`src/rtl/prefetch_unit.sv`:
```
// rtl/prefetch_unit.sv - instruction prefetch unit with a small fetch queue and redirect handling
//
// Purpose:
//   Issues sequential instruction reads to memory, one outstanding request at
//   a time, and buffers the returned words with their fetch addresses in a
//   DEPTH-entry queue for the consumer. A redirect flushes the queue and
//   restarts fetch at a new address; a read already in flight when the
//   redirect arrives is completed and its data dropped.
//
// Ports:
//   clk, rst          clock; asynchronous active-high reset
//   mem_req/mem_addr  read request and address to memory
//   mem_ack/mem_rdata memory completion and read data
//   redirect/redirect_pc  flush and restart fetch at redirect_pc
//   instr_valid/instr/instr_pc/instr_ready  queue head and consumer handshake
//   dbg_count/dbg_state   queue occupancy and FSM state (IDLE=0, REQ=1, DISCARD=2)

module prefetch_unit #(
  parameter int          ADDR_W   = 16,
  parameter int          INSTR_W  = 16,
  parameter int          DEPTH    = 4,
  parameter int          PC_STEP  = 2,
  parameter int unsigned RESET_PC = 0
) (
  input  logic                       clk,
  input  logic                       rst,
  output logic                       mem_req,
  output logic [ADDR_W-1:0]          mem_addr,
  input  logic                       mem_ack,
  input  logic [INSTR_W-1:0]         mem_rdata,
  input  logic                       redirect,
  input  logic [ADDR_W-1:0]          redirect_pc,
  output logic                       instr_valid,
  output logic [INSTR_W-1:0]         instr,
  output logic [ADDR_W-1:0]          instr_pc,
  input  logic                       instr_ready,
  output logic [$clog2(DEPTH):0]     dbg_count,
  output logic [1:0]                 dbg_state
);

  localparam int PTR_W = $clog2(DEPTH);
  localparam int CNT_W = PTR_W + 1;

  localparam logic [CNT_W-1:0]  FULL_COUNT = CNT_W'(DEPTH);
  localparam logic [ADDR_W-1:0] STEP       = ADDR_W'(PC_STEP);
  localparam logic [ADDR_W-1:0] START_PC   = ADDR_W'(RESET_PC);

  typedef enum logic [1:0] {
    IDLE    = 2'd0,
    REQ     = 2'd1,
    DISCARD = 2'd2
  } fetchState_e;

  fetchState_e        state, stateNext;
  logic [ADDR_W-1:0]  memAddrQ, memAddrNext;
  logic [ADDR_W-1:0]  fetchPc, fetchPcNext;
  logic [CNT_W-1:0]   count, countNext, countAfterPush;
  logic [PTR_W-1:0]   rdPtr, wrPtr;
  logic               doPush, doPop, flush;

  logic [INSTR_W-1:0] instrMem [DEPTH];
  logic [ADDR_W-1:0]  pcMem    [DEPTH];

  // State register
  always_ff @(posedge clk or posedge rst) begin
    if (rst) begin
      state <= IDLE;
    end else begin
      state <= stateNext;
    end
  end

  // Next-state and datapath control
  always_comb begin
    stateNext   = state;
    memAddrNext = memAddrQ;
    fetchPcNext = fetchPc;
    doPush      = 1'b0;
    flush       = 1'b0;

    // A redirect cancels any same-cycle pop: the head belongs to the old stream.
    doPop = (count != '0) && instr_ready && !redirect;

    // Occupancy after this cycle if a push happens; decides whether to keep fetching.
    countAfterPush = count + CNT_W'(1) - CNT_W'(doPop);

    case (state)
      IDLE: begin
        if (redirect) begin
          flush       = 1'b1;
          fetchPcNext = redirect_pc;
          memAddrNext = redirect_pc;
          stateNext   = REQ;
        end else if (count < FULL_COUNT) begin
          memAddrNext = fetchPc;
          stateNext   = REQ;
        end
      end

      REQ: begin
        if (redirect) begin
          flush       = 1'b1;
          fetchPcNext = redirect_pc;
          if (mem_ack) begin
            // Read completes now; its data is stale, so start the new stream directly.
            memAddrNext = redirect_pc;
          end else begin
            // Read still in flight: keep the request up and throw its data away.
            stateNext = DISCARD;
          end
        end else if (mem_ack) begin
          doPush      = 1'b1;
          fetchPcNext = memAddrQ + STEP;
          if (countAfterPush < FULL_COUNT) begin
            memAddrNext = memAddrQ + STEP;
          end else begin
            stateNext = IDLE;
          end
        end
      end

      DISCARD: begin
        if (redirect) begin
          flush       = 1'b1;
          fetchPcNext = redirect_pc;
          if (mem_ack) begin
            memAddrNext = redirect_pc;
            stateNext   = REQ;
          end
        end else if (mem_ack) begin
          memAddrNext = fetchPc;
          stateNext   = REQ;
        end
      end

      default: stateNext = IDLE;
    endcase

    if (flush) begin
      countNext = '0;
    end else begin
      countNext = count + CNT_W'(doPush) - CNT_W'(doPop);
    end
  end

  // Address, queue storage and pointers
  always_ff @(posedge clk or posedge rst) begin
    if (rst) begin
      memAddrQ <= START_PC;
      fetchPc  <= START_PC;
      count    <= '0;
      rdPtr    <= '0;
      wrPtr    <= '0;
      for (int i = 0; i < DEPTH; i++) begin
        instrMem[i] <= '0;
        pcMem[i]    <= '0;
      end
    end else begin
      memAddrQ <= memAddrNext;
      fetchPc  <= fetchPcNext;
      count    <= countNext;
      if (flush) begin
        rdPtr <= '0;
        wrPtr <= '0;
      end else begin
        if (doPush) begin
          instrMem[wrPtr] <= mem_rdata;
          pcMem[wrPtr]    <= memAddrQ;
          wrPtr           <= wrPtr + PTR_W'(1);
        end
        if (doPop) begin
          rdPtr <= rdPtr + PTR_W'(1);
        end
      end
    end
  end

  assign mem_req     = (state != IDLE);
  assign mem_addr    = memAddrQ;
  assign instr_valid = (count != '0);
  assign instr       = instrMem[rdPtr];
  assign instr_pc    = pcMem[rdPtr];
  assign dbg_count   = count;
  assign dbg_state   = state;

endmodule

```
`config.mk`:
```
export PLATFORM = asap7
export DESIGN_NAME = prefetch_unit
export DESIGN_NICKNAME = d
export VERILOG_FILES = /design/src/rtl/prefetch_unit.sv
export SDC_FILE = /design/constraint.sdc
export NUM_CORES = 1
export LEC_CHECK = 0
export ABC_AREA = 1
export BUFFER_PORTS_ARGS = -buffer_cell BUFx2_ASAP7_75t_R
export CAP_MARGIN = 10
export CORE_ASPECT_RATIO = 1.5
export CORE_MARGIN = 2.5
export CORE_UTILIZATION = 55
export CORNER = TC
export CTS_CLUSTER_SIZE = 8
export DETAILED_ROUTE_END_ITERATION = 12
export HOLD_SLACK_MARGIN = 15.0
export PLACE_DENSITY = 0.87
export RECOVER_POWER = 50
export REMOVE_ABC_BUFFERS = 1
export SYNTH_ARGS = -nofsm -noshare
export SYNTH_HDL_FRONTEND = slang
export SYNTH_SLANG_ARGS = --single-unit
```
`constraint.sdc`:
```
# times in ps, capacitances in fF
create_clock -name clk -period 710 [get_ports clk]
set_input_delay 177.5 -clock clk [delete_from_list [all_inputs] [get_ports clk]]
set_output_delay 177.5 -clock clk [all_outputs]
set_load 2 [all_outputs]
```
# Yosys cells after proc, flatten, opt, wreduce, memory -nomap -nowiden

Index checks and enable logic that the tools add are counted.

Flip-flop bits (word level): 169
Bits of input ports: 37
Output and inout port bits: 55

$add $sub $neg: 7
Magnitude comparators: 5
Eq/ne operators: 10
Mux-type cells: 41
Bitwise operators: 3
Reductions and logical operators: 17

Operator list:

| cell                  | number |
|---|---|
| $mux 16               | 16 |
| $bwmux 64             | 2 |
| $bmux 16 s2           | 2 |
| $pmux 16 s3           | 1 |
| $demux 16 s2          | 1 |
| $pmux 16 s2           | 1 |
| $mux 2                | 11 |
| $ne 3x3->1 const B    | 6 |
| $add 16x2->16 const B | 1 |
| $reduce_and 5->1      | 2 |
| $reduce_bool 2->1     | 4 |
| $ge 3x3->1 const B    | 2 |
| $lt 3x3->1 const B    | 2 |
| $not 2->3             | 2 |
| $pmux 2 s3            | 1 |
| $reduce_bool 3->1     | 2 |
| $sub 3x1->3           | 2 |
| $mux 1                | 5 |
| $add 2x1->2 const B   | 2 |
| $add 3x1->3           | 1 |
| $add 3x1->3 const B   | 1 |
| $logic_and 1x1->1     | 3 |
| $lt 3x1->1 const B    | 1 |
| $mux 3                | 1 |
| 11 further kinds      | 11 |

# Longest topological paths before layout

Depth in word-level cells: 9
Depth in mapped cells: 12
Depth with buffers taken out: 10

# Worst setup path after synthesis

OpenSTA, ideal clock, no wires.

Path kind: input to register
From: in mem_ack
To: reg memAddrQ[0] (netlist: mem_addr[0])
Arrival time: 391.7 ps
Path slack: 295.5 ps
Stages: 8
Path buffers: 2
Path through: BUFx3 -> INVx1 -> NAND2x1 -> NAND3x1 -> AOI21x1 -> BUFx6f -> NAND3x1 -> NAND2x2

Word-level cells in the longest chain between the ends: 3
Elaborated cells between the ends (all ways): 7

Ends and longest elaborated chain:

| item                              | line | text |
|---|---|---|
| from (decl)                       | 29   | `input logic mem_ack,` |
| $mux 16                           | --   |  |
| $mux 16, on equally long branches | --   |  |
| $pmux 16 s3                       | --   |  |
| to (signal assigned)              | 159  | `memAddrQ <= memAddrNext;` |
| to (decl)                         | 55   | `logic [ADDR_W-1:0] memAddrQ, memAddrNext;` |

Several ways; a longest one is shown, not always the timed one.
A chain may end at the register's enable or synchronous reset.

==> flow_metrics.tcl <==
set metrics [dict create \
    synthDistinctLibCells 34 \
    hpwl_um 2052 \
    clkPwrFrac_pct 15.6 \
    internal_power_uw 908.1 \
    fin_skew_ps 5.467 \
    slew_headroom_pct -127.4 \
    cp_max_fo 91 \
    synth.ff_latch_count 169 \
    period_share_pct 87.07 \
    report.final.slew_viol_count 172 \
    vias 9774 \
    finalSetupTns_ps 0 \
    hold_start "fetchPc[14]$_DFFE_PP0P_" \
    cts_buffers 17 \
    die_area_sq_um 444.5 \
    tightest_slew_ps 727.6 \
    m4_usage_pct 2.449 \
    pwr_density_cell_nw_per_um2 9410 \
    cts-resized-gates 0 \
    finalHoldViolations 0 \
    synth_area_leaders "DFFASRHQNx1 (45%), AO21x1 (16%), NOR2x1 (11%), NAND2x1 (6.2%), OAI21x1 (2.8%)" \
    cp_data_arrival_time_ps 726 \
    yosysWarningCount 1 \
    crit_required_ps 817 \
    grt_pass1_wl_um 4691 \
    row_count 71 \
    grt_pass1_vias 8944 \
    wirelength_um 2981 \
    ir_drop_uv 2468 \
    grt_max_degree 92 \
    cts-hold-fix-buffers 0 \
    rr_startpoint "dbg_state[0]$_DFFE_PP0P_" \
    post-cts-setup-buffers 0 \
    drcViolationCount 0 \
    fin_util_pct 63.29 \
    core-area_sq_um 249.5 \
    synth_top_cell_area_share_pct 45.48 \
    top_usage_layer "M3" \
    p_sw_uw 577.7 \
    status "finished with violations" \
    share_seq_of_total_power_pct 37.9 \
    cts_sinks 169 \
    fmax_mhz 1618 \
    p_leak_uw 0.1036 \
    power_frac_comb_pct 46.5 \
    endpoint "mem_addr[3]$_DFFE_PP0P_" \
    cap_violations 1 \
    final_layout_size_suffix_gt1_share_pct 17.06 \
    finalPower_uw 1486 \
    hold_class "register to register" \
    swShare_pct 38.88 \
    antennaDiodeCount 0 \
    dp.cells 1349 \
    setup.worst_path.class "input port to async pin" \
    ys_seq_area_share_pct 45.48 \
    final_nets 1264 \
    syn_area_sq_um 140.9 \
    place_area_sq_um 153.4 \
    die-height_um 24.60 \
    yosys.area.top_type "DFFASRHQNx1" \
    cts_root_buffer "BUFx4" \
    use_m2_pct 17.28 \
    critPathCaptureType "async pin" \
    drtAntennaViolNets 0 \
    final_cells 1379 \
    port_buffers 91 \
    start_util_pct 56.47 \
    first_pass_iters 4 \
    cp-start-kind "input port" \
    drt-initial-drc-count 238 \
    overflow 0 \
    avgSynthCellArea_sq_um 0.1403 \
    reg2reg_to "pcMem[38]$_DFFE_PP0P_" \
    grt_setup_unrepaired "false" \
    fin_area_sq_um 157.9 \
    reg2reg_setup_slack_ps 142 \
    grt.total_usage_pct 8.048 \
    ios 92 \
    final-setup-viol-count 0 \
    wl_per_cell_um 2.162 \
    h-tree-depth 4 \
    synth_cells 1004 \
    cp-startpoint "rst" \
    m3_usage_pct 17.32 \
    rr_worst_depth 9 \
    insertion_delay_ps 85 \
    place_congestion 0.5403 \
    via_per_inst 7.088 \
    clk_pin_slew_ps 17 \
    period_minus_slack_ps 618.2 \
    dieWidth_um 18.07 \
    cts_tree "done" \
    clockBufferDepth 2 \
    area_delta_synth_final_pct 12.09 \
    violations "max-capacitance violations, max-slew violations" \
]
final cells by class:
class,instances,area [sq um]
clock buffers,25,4.418
clock inverters,5,0.4374
fillers,1337,91.58
inverters,50,2.245
multi-input cells,714,67.24
flip-flops and latches,169,64.06
well taps,142,4.141
tie cells,169,7.392
repair buffers,105,7.961
stage by stage:
| stage | setup slack (ps) | hold slack (ps) |
|---|---|---|
| finish | 91.77 | 58.69 |
| global route | 49.62 | 60.27 |
| CTS | 109.9 | 58.23 |
| detailed placement | 167.0 | 58.21 |
| global placement | 173.9 | 58.22 |
| floorplan | -10.12 | 55.76 |
power groups by stage:
stage | sequential [uW] | clock (uW) | combinational [uW]
floorplan | 563 | 0 | 550
global placement | 566 | 0 | 684
detailed placement | 567 | 0 | 693
CTS | 562 | 233 | 696
global route | 570 | 241 | 728
finish | 563 | 232 | 691
state kept, by name (all words and copies together) (netlist names):
name and count:
wrPtr 2, mem_addr 16, instrMem 64, rdPtr 2, dbg_count 3, dbg_state 2
fetchPc 16, pcMem 64
critical path, cell delays in order:
cell and delay [ps]:
BUFx2 15, INVx1 251, BUFx2 228
kinds of logic after synthesis:
logic type               Yosys count  share of synthesized area, %
AO/OA/AOI/OAI                    376                         25.83
AND/OR/NAND/NOR                  329                         20.89
other                              1                       0.03105
buffers and inverters            120                         6.717
adder cells (fa/ha/maj)            1                        0.1449
XOR/XNOR                           8                        0.9108
flip-flops                       169                         45.48
cell usage in the layout (no fill, tap or decap), drive strengths merged:
cell type	n
OAI22	1
AOI22	10
OR3	6
INV	55
BUF	130
AOI211	2
DFFASRHQN	169
NAND3	3
AOI21	33
XNOR2	1
AO221	2
AND2	16
NAND2	106
AO21	270
OA21	24
OR4	1
NOR2	177
FA	1
XOR2	7
TIEHI	169
OR2	1
AND3	19
OAI21	34
synth_stat cells:
| cell type | count |
|---|---|
| OR2x2 | 1 |
| NOR2x1 | 176 |
| TIEHIx1 | 1 |
| BUFx3 | 14 |
| NOR2x2 | 1 |
| OAI22x1 | 1 |
| DFFASRHQNx1 | 169 |
| AO21x2 | 18 |
| BUFx2 | 33 |
| NAND2x1 | 100 |
| AO221x1 | 2 |
| NAND2x2 | 6 |
| XOR2x2 | 7 |
| INVx5 | 1 |
| OR3x1 | 6 |
| OA21x2 | 24 |
| AOI21x1 | 33 |
| INVx2 | 3 |
| FAx1 | 1 |
| AND3x1 | 19 |
| BUFx12f | 2 |
| NAND3x1 | 3 |
| AOI22x1 | 10 |
| OAI21x1 | 34 |
| INVx3 | 1 |
| AO21x1 | 252 |
| OR4x1 | 1 |
| INVx4 | 1 |
| BUFx4f | 4 |
| INVx1 | 44 |
| BUFx6f | 17 |
| AND2x2 | 16 |
| XNOR2x2 | 1 |
| AOI211x1 | 2 |
worst min path at each step:
stage / depth (start not counted) / end
2_1_floorplan: 1 / fetchPc[6]$_DFFE_PP0P_
3_3_place_gp: 1 / fetchPc[6]$_DFFE_PP0P_
3_5_place_dp: 1 / fetchPc[14]$_DFFE_PP0P_
4_1_cts: 1 / fetchPc[14]$_DFFE_PP0P_
5_1_grt: 1 / fetchPc[14]$_DFFE_PP0P_
6_report: 1 / fetchPc[14]$_DFFE_PP0P_
layer usage:
layer  vias up  share of wire, %  wire [um]
M6           0                 0          0
M2        5478                33        996
M7           -                 0          0
M5           0               2.3         68
M4          63                11        339
M1        3596                 -          -
M3         637                53       1575
(Power assumes the default switching activity.)
